===== src/rtl/fp_sum_result_buffer_if.sv =====
// ----------------------------------------------------------------------------
// fp_sum_result_buffer_if
// Stream bundle for the FP summator result buffer.
//   s_valid / s_ready / a / b          : operand-pair stream into the buffer
//   m_valid / m_ready / m_answer / m_status : result stream out of the buffer
// Modports:
//   slave  : the buffer's view (accepts operands, presents results)
//   master : the producer/consumer view (drives operands, drains results)
// ----------------------------------------------------------------------------
interface fp_sum_result_buffer_if;
    logic        s_valid;
    logic        s_ready;
    logic [31:0] a;
    logic [31:0] b;
    logic        m_valid;
    logic        m_ready;
    logic [31:0] m_answer;
    logic [1:0]  m_status;

    modport slave (
        input  s_valid, a, b, m_ready,
        output s_ready, m_valid, m_answer, m_status
    );

    modport master (
        output s_valid, a, b, m_ready,
        input  s_ready, m_valid, m_answer, m_status
    );
endinterface


===== src/rtl/fp_sum_result_buffer.sv =====
// ----------------------------------------------------------------------------
// fp_sum_result_buffer
// Stream adapter and result buffer around a non-stalling pipelined FP
// summator. Operand pairs pass straight through to the summator; a valid
// pipe matched to the summator latency marks the cycle each answer arrives,
// and every answer/status pair is captured into a first-word-fall-through
// FIFO. Admission is credit based so a capture always finds a free slot.
// Ports:
//   clk_i, rst_i        : clock (rising edge), asynchronous active-low reset
//   bus (slave)         : operand stream in, result stream out
//   sum_a_o, sum_b_o    : operands to the summator (combinational copy)
//   sum_vld_o           : issue strobe to the summator
//   sum_answer_i        : summator answer, valid LATENCY cycles after issue
//   sum_status_i        : summator status, alongside the answer
//   level_o             : entries currently held in the FIFO
//   inflight_o          : operations issued and not yet captured
//   ovf_o               : sticky, capture attempted into a full FIFO
// ----------------------------------------------------------------------------
module fp_sum_result_buffer #(
    parameter int LATENCY = 4,
    parameter int DEPTH   = 8
) (
    input  logic                       clk_i,
    input  logic                       rst_i,
    fp_sum_result_buffer_if.slave      bus,
    output logic [31:0]                sum_a_o,
    output logic [31:0]                sum_b_o,
    output logic                       sum_vld_o,
    input  logic [31:0]                sum_answer_i,
    input  logic [1:0]                 sum_status_i,
    output logic [$clog2(DEPTH):0]     level_o,
    output logic [$clog2(LATENCY):0]   inflight_o,
    output logic                       ovf_o
);
    localparam int AW = $clog2(DEPTH);
    localparam int LW = AW + 1;
    localparam int IW = $clog2(LATENCY) + 1;
    localparam int SW = ((LW > IW) ? LW : IW) + 1;

    localparam logic [AW:0]   PTR_ONE = 1;
    localparam logic [IW-1:0] INF_ONE = 1;

    logic [LATENCY-1:0] vld_p;
    logic [IW-1:0]      inflight;
    logic [AW:0]        wr_ptr;
    logic [AW:0]        rd_ptr;
    logic [LW-1:0]      level;
    logic [33:0]        mem [DEPTH];
    logic [33:0]        head;
    logic [SW-1:0]      credit;
    logic               issue;
    logic               capture;
    logic               pop;
    logic               full;
    logic               wr_en;
    logic               ovf;

    // Issue: operands and strobe pass straight through to the summator
    // Credit counts both stored and in-flight results, so admission only
    // looks at registered state and never at s_valid or m_ready.
    assign level         = wr_ptr - rd_ptr;
    assign full          = (level == LW'(DEPTH));
    assign credit        = SW'(level) + SW'(inflight);
    assign bus.s_ready   = rst_i & (credit < SW'(DEPTH));
    assign issue         = bus.s_valid & bus.s_ready;
    assign sum_a_o       = bus.a;
    assign sum_b_o       = bus.b;
    assign sum_vld_o     = issue;

    // Valid pipe: last tap marks the summator answer as valid this cycle
    assign capture = vld_p[LATENCY-1];

    always_ff @(posedge clk_i or negedge rst_i) begin
        if (!rst_i) begin
            vld_p <= '0;
        end else begin
            vld_p <= (vld_p << 1) | LATENCY'(issue);
        end
    end

    always_ff @(posedge clk_i or negedge rst_i) begin
        if (!rst_i) begin
            inflight <= '0;
        end else begin
            case ({issue, capture})
                2'b10:   inflight <= inflight + INF_ONE;
                2'b01:   inflight <= inflight - INF_ONE;
                default: inflight <= inflight;
            endcase
        end
    end

    // Result FIFO: capture at the edge after the last pipe tap
    // A pop in the same cycle frees the head slot, so writing into a full
    // FIFO is safe then; otherwise the write is dropped and flagged.
    assign bus.m_valid = (level != '0);
    assign pop         = bus.m_valid & bus.m_ready;
    assign wr_en       = capture & (~full | pop);

    always_ff @(posedge clk_i) begin
        if (wr_en) begin
            mem[wr_ptr[AW-1:0]] <= {sum_status_i, sum_answer_i};
        end
    end

    always_ff @(posedge clk_i or negedge rst_i) begin
        if (!rst_i) begin
            wr_ptr <= '0;
            rd_ptr <= '0;
            ovf    <= 1'b0;
        end else begin
            if (wr_en) begin
                wr_ptr <= wr_ptr + PTR_ONE;
            end
            if (pop) begin
                rd_ptr <= rd_ptr + PTR_ONE;
            end
            if (capture & full & ~pop) begin
                ovf <= 1'b1;
            end
        end
    end

    // Head read is combinational from storage and forced to zero when empty
    assign head         = mem[rd_ptr[AW-1:0]];
    assign bus.m_answer = bus.m_valid ? head[31:0]  : 32'd0;
    assign bus.m_status = bus.m_valid ? head[33:32] : 2'd0;

    assign level_o    = level;
    assign inflight_o = inflight;
    assign ovf_o      = ovf;
endmodule


===== src/flat_wrapper.sv =====
// flat-port wrapper written by rule: the top's interface ports become plain ports
module fp_sum_result_buffer_flat 
#(
    parameter int LATENCY = 4,
    parameter int DEPTH   = 8
)
  (clk_i, rst_i, sum_a_o, sum_b_o, sum_vld_o, sum_answer_i, sum_status_i, level_o, inflight_o, ovf_o, bus_s_valid, bus_a, bus_b, bus_m_ready, bus_s_ready, bus_m_valid, bus_m_answer, bus_m_status);
  fp_sum_result_buffer_if bus_i ();
  input  logic clk_i;
  input  logic rst_i;
  output logic [31:0] sum_a_o;
  output logic [31:0] sum_b_o;
  output logic sum_vld_o;
  input  logic [31:0] sum_answer_i;
  input  logic [1:0] sum_status_i;
  output logic [$clog2(DEPTH):0] level_o;
  output logic [$clog2(LATENCY):0] inflight_o;
  output logic ovf_o;
  input wire logic [$bits(bus_i.s_valid)-1:0] bus_s_valid;
  input wire logic [$bits(bus_i.a)-1:0] bus_a;
  input wire logic [$bits(bus_i.b)-1:0] bus_b;
  input wire logic [$bits(bus_i.m_ready)-1:0] bus_m_ready;
  output wire logic [$bits(bus_i.s_ready)-1:0] bus_s_ready;
  output wire logic [$bits(bus_i.m_valid)-1:0] bus_m_valid;
  output wire logic [$bits(bus_i.m_answer)-1:0] bus_m_answer;
  output wire logic [$bits(bus_i.m_status)-1:0] bus_m_status;
  assign bus_i.s_valid = bus_s_valid;
  assign bus_i.a = bus_a;
  assign bus_i.b = bus_b;
  assign bus_i.m_ready = bus_m_ready;
  assign bus_s_ready = bus_i.s_ready;
  assign bus_m_valid = bus_i.m_valid;
  assign bus_m_answer = bus_i.m_answer;
  assign bus_m_status = bus_i.m_status;
  fp_sum_result_buffer #(.LATENCY(LATENCY), .DEPTH(DEPTH)) u_core (.clk_i(clk_i), .rst_i(rst_i), .bus(bus_i), .sum_a_o(sum_a_o), .sum_b_o(sum_b_o), .sum_vld_o(sum_vld_o), .sum_answer_i(sum_answer_i), .sum_status_i(sum_status_i), .level_o(level_o), .inflight_o(inflight_o), .ovf_o(ovf_o));
endmodule

===== config.mk =====
export PLATFORM = ihp-sg13g2
export DESIGN_NAME = fp_sum_result_buffer_flat
export DESIGN_NICKNAME = d
export VERILOG_FILES = /design/src/rtl/fp_sum_result_buffer_if.sv /design/src/rtl/fp_sum_result_buffer.sv /design/src/flat_wrapper.sv
export SDC_FILE = /design/constraint.sdc
export NUM_CORES = 1
export LEC_CHECK = 0
export ABC_AREA = 0
export CAP_MARGIN = 20
export CORE_ASPECT_RATIO = 0.7
export CORE_MARGIN = 20
export CORE_UTILIZATION = 56
export DETAILED_ROUTE_END_ITERATION = 8
export DONT_BUFFER_PORTS = 1
export GPL_ROUTABILITY_DRIVEN = 0
export GPL_TIMING_DRIVEN = 0
export PLACE_DENSITY_LB_ADDON = 0.15
export SETUP_SLACK_MARGIN = 0.2
export SLEW_MARGIN = 20
export SYNTH_ARGS = -nofsm -noshare
export SYNTH_HDL_FRONTEND = slang
export SYNTH_SLANG_ARGS = --single-unit

===== constraint.sdc =====
create_clock -name clk_i -period 1.6 [get_ports clk_i]
set_input_delay 0.32 -clock clk_i [delete_from_list [all_inputs] [get_ports clk_i]]
set_output_delay 0.32 -clock clk_i [all_outputs]
set_load 0.02 [all_outputs]

==> metrics.md, run 1 <==
| Metric | Value |
|---|---|
| Status | finished, violations left |
| Violated checks | negative setup slack |
| WL/cell | 39.1 microns |
| Hold buffer count at CTS | 0 |
| Design Power | 32.0 mW |
| Routed WL | 57.7 mm |
| Clock share of power | 0.195 |
| Metal3 Wirelength | 25.5 mm |
| # H-tree levels | 3 |
| Unique cell type count in the Yosys netlist | 33 |
| Worst-margin pin slew | 395 ps |
| Crit path time final | 2090 ps |
| TritonCTS clock tree | built |
| First-pass GRT wire length | 76.1 mm |
| CTS max path bufs | 3 |
| Non-Filler Instances | 1475 |
| Clock sink total | 288 |
| Crit Path Max Fanout | 5 |
| Initial DRT Pass Iterations | 4 |
| Metal4 wire len | 1.55 mm |
| Max Slew Vio Count | 0 |
| Skew-Pair Late Insertion Delay | 310 ps |
| Worst hold slack | 112 ps |
| Max-Cap Viols | 0 |
| Maximum number of pins on one net before global-route repair | 19 |
| Max-fanout violation count | 0 |
| Net Sw Power | 7.91 mW |
| Reg2reg path depth | 16 |
| Core area | 44300 sq um |
| Buffers on Ports | 0 |
| Die area | 64500 sq um |
| WP data arrival | 1770 ps |
| Clock Skews | 7.05 ps |
| Metal2 Wirelength | 30.7 mm |
| Switch share | 0.247 |
| Die H | 219 microns |
| Kind of end point of the critical path | output port |
| Layout cell share with drive strength beyond 1 | 0.194 |
| Well Taps | 0 |
| HPWL Detailed | 36.8 mm |
| Critical path type | reg -> out |
| Util after Layout | 0.787 |
| Post-Synthesis Cells | 982 |
| R2R Path End | u_core.mem[7][32] |
| Period utilization | 1.31 |
| Nets | 1575 |
| DRT antenna net count | 0 |
| Multi-input logic area | 9400 sq um |
| Slew headroom | 0.842 |
| Number of buffers created by CTS | 45 |
| R2r setup slk | -440 ps |
| DRC | 0 |
| Diode count | 0 |
| Worst setup SP type | flop |
| RSZ-0062 raised after global routing | yes |
| Rows | 46 |
| Total negative slack | -110810 ps |
| #FFs+latches synth | 288 |
| Lkg Pwr | 994 nW |
| Pwr dens | 916 nW/um^2 |
| Combinational group share of total power | 0.338 |
| Register area | 14100 sq um |
| Via count | 8896 |
| Mean area per synthesized cell | 26.0 sq um |
| Final Setup Violations | 319 |
| Total GRT Usage | 0.104 |
| Main synth FF type | dfrbpq_1 |
| Initial core utilization | 0.576 |
| FF-to-FF Start | u_core.rd_ptr[0] |
| Highest routing layer actually used | Metal5 |
| Placed Cells | 1306 |
| Fillers | 1418 |
| Number of I/O pins | 211 |
| Global route total overflow | 0 |
| Drt first-iter violations | 395 |
| Seq pwr share | 0.467 |
| Clock slew at reported path FFs | 30 ps |
| Die Wd | 295 microns |
| Vias per Instance | 6.03 |
| P&R area growth vs syn | 36.7% |
| FMAX | 478 MHz |
| Synth Cell Area | 25500 sq um |
| Peak supply drop | 27.0 mV |
| Worst Hold Class | in -> async |
| Critical path origin | u_core.rd_ptr[0] |
| Critical Path RT | 1280 ps |
| Ys Warns | 1 |
| Final Hold Vio Count | 0 |
| Root Buffer Master | buf_8 |
| Initial antenna violation count | 0 |
| Final worst-path setup slack | -494 ps |
| CP endpoint | bus_m_answer[31] |
| Seq/Total Area, Yosys | 0.553 |
| Vias in the first global route | 9213 |
| Int Power | 24.0 mW |
[layout by cell type, fill, tap and decap left out, types with 4 or more instances in the layout]
cell and n:
and2_1 4, a21oi_2 35, mux4_1 68, xor2_1 4
buf_8 66, o21ai_1 4, buf_2 18, inv_1 7
nand2_1 71, xnor2_1 11, mux2_1 274, a221oi_1 5
buf_4 9, nand3_1 8, dfrbpq_1 285, nor2_1 5
buf_1 154, tiehi 272, nor3_2 6, nand2b_1 6
buf_16 140
[state kept, by name, summed over array words and instances, names as in the netlist]
signal / cells
u_core.wr_ptr: 4
u_core.ovf_o: 1
u_core.rd_ptr: 4
u_core.inflight_o: 3
u_core.mem: 272
u_core.vld_p: 4
[cells by family (layout without fill, tap and decap cells)]
| group | after synthesis | in the layout | share of synthesized area |
|---|---|---|---|
| and+or+nand+nor | 114 | 114 | 0.0368 |
| DFF | 288 | 288 | 0.553 |
| buffers and inverters | 175 | 397 | 0.0868 |
| other | 1 | 272 | 0.000284 |
| AOI/OAI and AO/OA | 47 | 47 | 0.0182 |
| muxes | 342 | 342 | 0.296 |
| xor gates and xnor gates | 15 | 15 | 0.00853 |
[metal layers]
layer / up-vias / GRT usage
Metal1: 4437 / -
Metal2: 4295 / 0.243
Metal3: 162 / 0.177
Metal4: 2 / 0.00271
Metal5: - / 0
[power groups by stage]
stage | clock (mW) | combinational, mW | sequential, mW
finish | 6.22 | 10.8 | 14.9
detailed placement | 0 | 8.74 | 14.9
floorplan | 0 | 7.06 | 14.5
global route | 6.47 | 11.4 | 15.1
CTS | 6.20 | 10.0 | 14.8
global placement | 0 | 8.37 | 14.8
[area by class of cell]
cell class | count | share of cell area
Inverter | 10 | 0.00224
Clock buffer | 49 | 0.0581
Timing Repair Buffer | 173 | 0.136
Multi-Input combinational cell | 518 | 0.269
Sequential cell | 288 | 0.405
Buffer | 165 | 0.0733
Tie cell | 272 | 0.0566
[per-stage QoR]
step | area, sq um | setup WS (ps)
after floorplan | 28000 | 42.7
after global placement | 28000 | -280
after detailed placement | 28300 | -899
after CTS | 33400 | -403
after global routing | 34900 | -568
final | 34900 | -494
[Yosys cell counts, types with 6 or more instances]
master / instances / share of area
nand2_1: 71 / 0.020
mux2_1: 274 / 0.19
buf_1: 125 / 0.036
nor2_1: 7 / 0.0020
nand2b_1: 6 / 0.0021
mux4_1: 68 / 0.10
nand3_1: 8 / 0.0028
a21oi_1: 35 / 0.012
buf_4: 9 / 0.0051
inv_1: 8 / 0.0017
xnor2_1: 11 / 0.0063
dfrbpq_1: 288 / 0.55
buf_16: 21 / 0.037
[critical path: stages, from the launching register on]
cell and delay, ps:
dfrbpq_2 180, buf_8 70, nor2b_2 100, nor3_1 170, or3_1 170, and2_2 170, nor2_2 70, buf_8 90
buf_16 80, buf_1 100, buf_16 90, a21oi_2 150
[worst min-delay path by stage]
stage	start	to
global placement	u_core.vld_p[0]	u_core.vld_p[1]
global route	rst_i	u_core.rd_ptr[0]
floorplan	u_core.vld_p[0]	u_core.vld_p[1]
finish	rst_i	u_core.rd_ptr[0]
detailed placement	u_core.vld_p[2]	u_core.vld_p[3]
CTS	rst_i	u_core.rd_ptr[0]
[what timing repair did]
item | in CTS | in global routing
resized for setup | 237 | 83
setup buffers | 75 | 45
pin swaps | 24 | 18
endpoints found under the setup margin | 325 | 326
Power figures use the tool's default switching activity.
==> run 2: changes to the inputs <==
- ABC_AREA: 0 -> 1
==> run 2 against run 1 <==
The run still ends with negative setup slack unresolved. Clock power is 4.2% higher. Die area is 0.33% lower. Largest power group unchanged. Maximum frequency is 13% lower. Cell area is 14% higher.
==> metrics.md, run 2 <==
| Metric | Value |
|---|---|
| TritonCTS clock tree | built |
| Number of buffers created by CTS | 45 (unchanged) |
| Compound-cell area share of the yosys netlist | 0.140 (+0.122) |
| Util after Layout | 0.902 (+0.115) |
| Buffers on Ports | 0 (unchanged) |
| Via count | 16.6k (+87%) |
| Worst Hold Class | in -> async |
| Period utilization | 1.51 (+0.201) |
| Number of I/O pins | 211 (unchanged) |
| Post-synth top cells | nand2_1, dfrbpq_1, o21ai_1 |
| Vias per Instance | 7.68 (+27%) |
| WL/cell | 52.4 microns (+34%) |
| Final Setup Violations | 320 (+0.31%) |
| Worst-margin pin slew | 610 ps (+215 ps) |
| Rows | 46 (unchanged) |
| Count leader, synth | nand2_1 |
| Diode count | 0 (unchanged) |
| Final worst-path setup slack | -815 ps (-321 ps) |
| Kind of end point of the critical path | flop |
| Final Hold Vio Count | 0 (unchanged) |
| DRT antenna net count | 0 (unchanged) |
| P&R area growth vs syn | 57.0% |
| Synth area leaders | dfrbpq_1, o21ai_1, nand2_1 |
| Unique cell type count in the Yosys netlist | 31 (-6.1%) |
| Seq/Total Area, Yosys | 0.555 (+0.00222) |
| Placement Setup Slack | -1600 ps (-703 ps) |
| Critical path origin | u_core.rd_ptr[2] |
| Die H | 218 microns (-0.16%) |
| Ys Warns | 1 (unchanged) |
| Synth Cell Area | 25400 sq um (-0.40%) |
| Violated checks | negative setup slack |
| Main synth FF type | dfrbpq_1 |
| Post-synthesis mux area share | 0.000714 (-0.296) |
| # H-tree levels | 3 (unchanged) |
| Critical path type | reg -> reg |
| Initial DRT Pass Iterations | 5 (+1) |
| Fillers | 862 (-39%) |
| Initial antenna violation count | 0 (unchanged) |
| DRC | 0 (unchanged) |
| Die area | 64300 sq um (-0.33%) |
| Nets | 2262 (+44%) |
| Max-Cap Viols | 0 (unchanged) |
| Slew headroom | 0.757 (-0.0856) |
| Clock sink total | 288 (unchanged) |
| R2R Path End | u_core.mem[4][4] |
| Hold buffer count at CTS | 0 (unchanged) |
| XOR/XNOR Fraction of Synth Area | 0.00743 (-0.00111) |
| Initial core utilization | 0.575 (-0.00121) |
| Crit path time final | 2410 ps (+321 ps) |
| Max Slew Vio Count | 0 (unchanged) |
| Pwr dens | 940 nW/um^2 (+2.7%) |
| Peak supply drop | 16.9 mV (-37%) |
| Root Buffer Master | buf_8 |
| Top cell type's share of synthesized area | 0.555 (+0.00222) |
| Well Taps | 0 (unchanged) |
| Simple-Gate Fraction of Synth Area | 0.206 (+0.169) |
| Max reg flops | 272 (unchanged) |
| Layout cell share with drive strength beyond 1 | 0.277 (+0.0827) |
| Most frequent cells in the layout | o21ai_1, dfrbpq_1, tiehi |
| Max-fanout violation count | 0 (unchanged) |
| Main combinational cell family by area after synthesis | simple AND/OR/NAND/NOR gates |
| Die Wd | 295 microns (-0.17%) |
| Post-Synthesis Cells | 1547 (+58%) |
| Worst path cell trace | buf_8, buf_16, inv_16, buf_16, nand2_2, nand2_2, inv_2, xnor2_1, nor3_2, nand3b_1, nand2_2, buf_2, nor2_2, buf_2, nand2_2, buf_8, buf_4, buf_16, buf_16, buf_16, buf_16, buf_8, o21ai_1 |
| Critical Path RT | 1760 ps (+480 ps) |
| Clock Skews | 13.6 ps (+6.54 ps) |
| Vias in the first global route | 14.5k (+57%) |
| HPWL Detailed | 57.2 mm (+55%) |
| Global route total overflow | 0 (unchanged) |
| Mean area per synthesized cell | 16.4 sq um (-37%) |
| Lkg Pwr | 811 nW (-18%) |
| Slowest-stage cell, CP | xnor2_1 |
| Maximum number of pins on one net before global-route repair | 19 (unchanged) |
| R2r setup slk | -810 ps (-370 ps) |
| CP peak stage delay | 270 ps (+90 ps) |
| FF-to-FF Start | u_core.rd_ptr[2] |
| Drt first-iter violations | 2394 (+510%) |
| Core area | 44200 sq um (-0.19%) |
| Crit Path Max Fanout | 4 (-1) |
| Total GRT Usage | 0.190 (+0.0859) |
| Status | finished, violations left |
| Skew-Pair Late Insertion Delay | 330 ps (+20 ps) |
| RSZ-0062 raised after global routing | yes |
| First-pass GRT wire length | 134 mm (+76%) |
| CTS max path bufs | 3 (unchanged) |
| WP data arrival | 2580 ps (+810 ps) |
| FMAX | 414 MHz (-13%) |
| Reg2reg path depth | 23 (+7) |
| Clock slew at reported path FFs | 30 ps (about the same) |
| CP endpoint | u_core.mem[4][4] |
| Routed WL | 113 mm (+96%) |
| Worst setup SP type | flop |
| Leading area contributor after synthesis | dfrbpq_1 |
| #FFs+latches synth | 288 (unchanged) |
| Crit path top cell by count | buf_16 |
==> run 2: changes by cell type after synthesis, moves of 16 or more <==
cell / before / now
o21ai_1: 4 / 287
mux2_1: 274 / 1
nand2_1: 71 / 331
nand2b_1: 6 / 126
nand3_1: 8 / 116
mux4_1: 68 / 0
inv_1: 8 / 51
and3_1: 2 / 25
buf_2: 5 / 25
buf_4: 9 / 29
a221oi_1: 5 / 23
a22oi_1: 1 / 18
buf_1: 125 / 108
buf_16: 21 / 5
==> run 2: critical path, delay by kind of cell (launching register included) <==
kind	cells	cell delay [ps]
simple gates	7	570
xor+xnor	1	270
compound gates	1	130
flops	1	190
buf+inv	14	1080
==> run 2: cells by family (layout without fill, tap and decap cells) <==
group | after synthesis | in the layout
other | 1 | 272
XOR/XNOR | 13 | 13
buffers and inverters | 237 | 581
flip-flops | 288 | 288
AO/OA/AOI/OAI | 374 | 374
multiplexers | 1 | 1
AND/OR/NAND/NOR | 633 | 633
==> run 2: timing repair <==
| item | in CTS | in global routing |
|---|---|---|
| pin swaps | 19 | 13 |
| setup endpoints to repair | 325 | 325 |
| cloned | 0 | 0 |
| gates resized for setup | 517 | 202 |
| endpoints found under the hold margin | 0 | 0 |
| setup buffers | 130 | 60 |
==> run 2: power breakdown <==
| part | internal, mW | total, mW | switching (mW) |
|---|---|---|---|
| combinational | 6.37 | 15.5 | 9.13 |
| sequential | 13.9 | 15.6 | 1.64 |
| clock | 4.04 | 6.48 | 2.44 |
==> run 2: stage by stage <==
step                total power [mW]  instances  cell area (sq um)  setup TNS, ps  hold slack (ps)
floorplan                       21.5       1818              28700              0              184
global placement                24.2       1818              28700         -74820              185
detailed placement              25.0       1923              29500        -388200              184
CTS                             33.7       2102              37600        -144530             93.1
global route                    38.1       2162              39900        -238470             67.7
finish                          37.5       2162              39900        -213590             92.1
==> run 2: final cells by class <==
class                      count  area, sq um  area share
sequential                   288        14100       0.354
multi-input combinational   1021         9710       0.243
timing repair buffer         295         8010       0.201
buffer                       179         3660      0.0917
clock buffer                  49         2030      0.0508
tie                          272         1970      0.0495
inverter                      58          406      0.0102
==> run 2: worst min-delay path by stage <==
stage	slack, ps	endpoint	depth (start not counted)	from
3_3_place_gp	190	u_core.vld_p[1]	0	u_core.vld_p[0]
3_5_place_dp	180	u_core.vld_p[1]	0	u_core.vld_p[0]
5_1_grt	70	u_core.wr_ptr[2]	0	rst_i
2_1_floorplan	180	u_core.vld_p[1]	0	u_core.vld_p[0]
4_1_cts	90	u_core.wr_ptr[0]	0	rst_i
6_report	90	u_core.wr_ptr[2]	0	rst_i
==> run 2: layer usage <==
metal,share of wire,vias to the layer above,track usage,routed length [microns]
Metal4,0.18,233,0.0426,20400
Metal1,-,6298,-,-
Metal3,0.40,2222,0.295,45800
Metal2,0.39,7858,0.428,43800
Metal5,0.029,-,0.0106,3240
==> run 3: changes to the inputs <==
- CORE_UTILIZATION: 56 -> 62
- clock period: 1.6 -> 2.7 ns (I/O delays scaled with it)
==> run 3 against run 2 <==
The flow now finishes without violations. Sequential power decreased by 43%. Die area decreased by 8.2%. Sequential share of layout area increased by 10 points. Register-to-register slack improved by 1100 ps. Combinational power decreased by 59%. Clock power decreased by 43%. Power decreased by 50%. First-iteration DRC count decreased by 53%. Wire length decreased by 35%.
==> metrics.md, run 3 (same netlist as run 2, synthesis figures left out) <==
| Metric | Value |
|---|---|
| Vias in the first global route | 12.4k (-14%) |
| # H-tree levels | 3 (unchanged) |
| Core area | 40200 sq um (-9.2%) |
| First-pass GRT wire length | 103 mm (-22%) |
| Peak supply drop | 10.8 mV (-36%) |
| Worst hold slack | 191 ps (+98.7 ps) |
| Final Hold Vio Count | 0 (unchanged) |
| HPWL Detailed | 54.6 mm (-4.4%) |
| Final Instance Area | 30900 sq um (-23%) |
| Max Slew Vio Count | 0 (unchanged) |
| Clock Skews | 8.23 ps (-5.36 ps) |
| Pwr dens | 611 nW/um^2 (-35%) |
| FMAX | 404 MHz |
| Highest routing layer actually used | Metal5 |
| P&R area growth vs syn | 21.6% |
| Root Buffer Master | buf_8 |
| DRC | 0 (unchanged) |
| Total GRT Usage | 0.158 (-0.0321) |
| Initial core utilization | 0.633 (+0.0584) |
| Critical Path RT | 2160 ps (+400 ps) |
| Final Setup Violations | 0 (-100%) |
| Crit path time final | 2470 ps |
| Clock sink total | 288 (unchanged) |
| Int Power | 13.0 mW (-47%) |
| Clock share of power | 0.195 (+0.022) |
| CTS max path bufs | 3 (unchanged) |
| Total negative slack | 0 ps (+213590 ps) |
| Seq pwr share | 0.469 (+0.054) |
| Max reg flops | 272 (unchanged) |
| Initial antenna violation count | 0 (unchanged) |
| Vias per Instance | 6.39 (-17%) |
| Period utilization | 0.916 |
| Fillers | 1660 (+93%) |
| Lkg Pwr | 800 nW (-1.3%) |
| Layout cell share with drive strength beyond 1 | 0.113 (-0.163) |
| Worst setup SP type | flop |
| Skew-Pair Late Insertion Delay | 310 ps (-20 ps) |
| Diode count | 0 (unchanged) |
| Final worst-path setup slack | 226 ps (+1040 ps) |
| Buffers on Ports | 0 (unchanged) |
| Die Wd | 282 microns (-4.3%) |
| Routed WL | 73.5 mm (-35%) |
| Metal4 wire len | 6.21 mm (-69%) |
| Nets | 2103 (-7.0%) |
| Net Sw Power | 5.89 mW (-55%) |
| Number of I/O pins | 211 (unchanged) |
| Initial DRT Pass Iterations | 5 (unchanged) |
| Number of buffers created by CTS | 45 (unchanged) |
| WP data arrival | 1930 ps (-650 ps) |
| Drt first-iter violations | 1120 (-53%) |
| Post-Place Cell Area | 28100 sq um (-4.5%) |
| TritonCTS clock tree | built |
| Slew headroom | 0.776 (+0.0196) |
| Rows | 44 (-4.3%) |
| Via count | 12.8k (-23%) |
| Well Taps | 0 (unchanged) |
| Placement Setup Slack | -550 ps (+1050 ps) |
| Global route total overflow | 0 (unchanged) |
| Crit Path Max Fanout | 8 (+4) |
| Kind of end point of the critical path | output port |
| Combinational group share of total power | 0.336 (-0.077) |
| Critical path type | reg -> out |
| Status | completed |
| RSZ-0062 raised after global routing | yes |
| Maximum number of pins on one net before global-route repair | 19 (unchanged) |
| Die H | 209 microns (-4.1%) |
| Worst-margin pin slew | 561 ps (-49.2 ps) |
| Metal3 Wirelength | 33.5 mm (-27%) |
| DRT antenna net count | 0 (unchanged) |
| WL/cell | 36.7 microns (-30%) |
| Worst Hold Class | reg -> reg |
| Metal2 Wirelength | 33.1 mm (-24%) |
| Most frequent cells in the layout | nand2_1, o21ai_1, dfrbpq_1 |
| Die area | 59000 sq um (-8.2%) |
| Max-fanout violation count | 0 (unchanged) |
| Max-Cap Viols | 0 (unchanged) |
| Clock slew at reported path FFs | 30 ps (about the same) |
| Most common cell after layout, fill and taps aside | nand2_1 |
| Switch share | 0.312 (-0.0400) |
run 3: cell count changes in the layout (fill, tap and decap cells not counted), sizes merged:
cell and change:
buf -159
run 3: timing repair:
item                       CTS  global route
pin swaps                    9             9
setup endpoints to repair  300           167
hold buffers                 0             0
setup buffers               15            16
gates resized for setup     86            40
run 3: through the flow:
stage	utilization	std cells	power, mW
3_3_place_gp	0.682	1818	13.9
4_1_cts	0.763	1987	18.5
2_1_floorplan	-	1818	12.4
6_report	0.770	2003	18.9
3_5_place_dp	0.701	1923	14.4
5_1_grt	0.770	2003	19.5
run 3: layer usage:
| metal | track usage | vias up |
|---|---|---|
| Metal1 | - | 5975 |
| Metal2 | 0.360 | 6029 |
| Metal3 | 0.264 | 741 |
| Metal4 | 0.0142 | 63 |
| Metal5 | 0.00433 | - |
run 3: area by class of cell:
class / instances / area, sq um / share of cell area
timing repair buffer: 136 / 1410 / 0.0457
sequential: 288 / 14100 / 0.457
buffer: 179 / 1980 / 0.0642
multi-input combinational: 1021 / 9030 / 0.292
clock buffer: 49 / 2030 / 0.0656
tie: 272 / 1970 / 0.0639
inverter: 58 / 370 / 0.0120
run 3: final timing paths:
| kind | start | end | slack (ps) | cells past startpoint |
|---|---|---|---|---|
| max | u_core.rd_ptr[2] | bus_m_answer[23] | 230 | 16 |
| min | u_core.vld_p[2] | u_core.vld_p[3] | 190 | 0 |
| max reg2reg | u_core.rd_ptr[2] | u_core.mem[1][11] | 250 | 22 |
| min reg2reg | u_core.vld_p[2] | u_core.vld_p[3] | 190 | 0 |
| max in group asynchronous | rst_i | u_core.vld_p[1] | 2350 | 0 |
| min in group asynchronous | rst_i | u_core.inflight_o[1] | 330 | 0 |
run 3: worst max-delay path, stage by stage, from the launching register on:
cell and delay (ps):
dfrbpq_2 190, buf_8 70, buf_16 70, inv_8 30, buf_16 70, nand2_2 40, nand2_2 60, inv_2 50
xnor2_1 300, nor3_2 100, nand2_2 60, buf_8 80, buf_16 70, buf_1 90, buf_8 90, buf_16 80
and3_2 170
run 3: power groups by stage:
stage	logic (mW)	registers, mW	clock network, mW
after floorplan	3.68	8.68	0
after global placement	5.12	8.79	0
after detailed placement	5.56	8.85	0
after CTS	6.05	8.82	3.64
after global routing	6.77	8.94	3.79
final	6.34	8.85	3.68
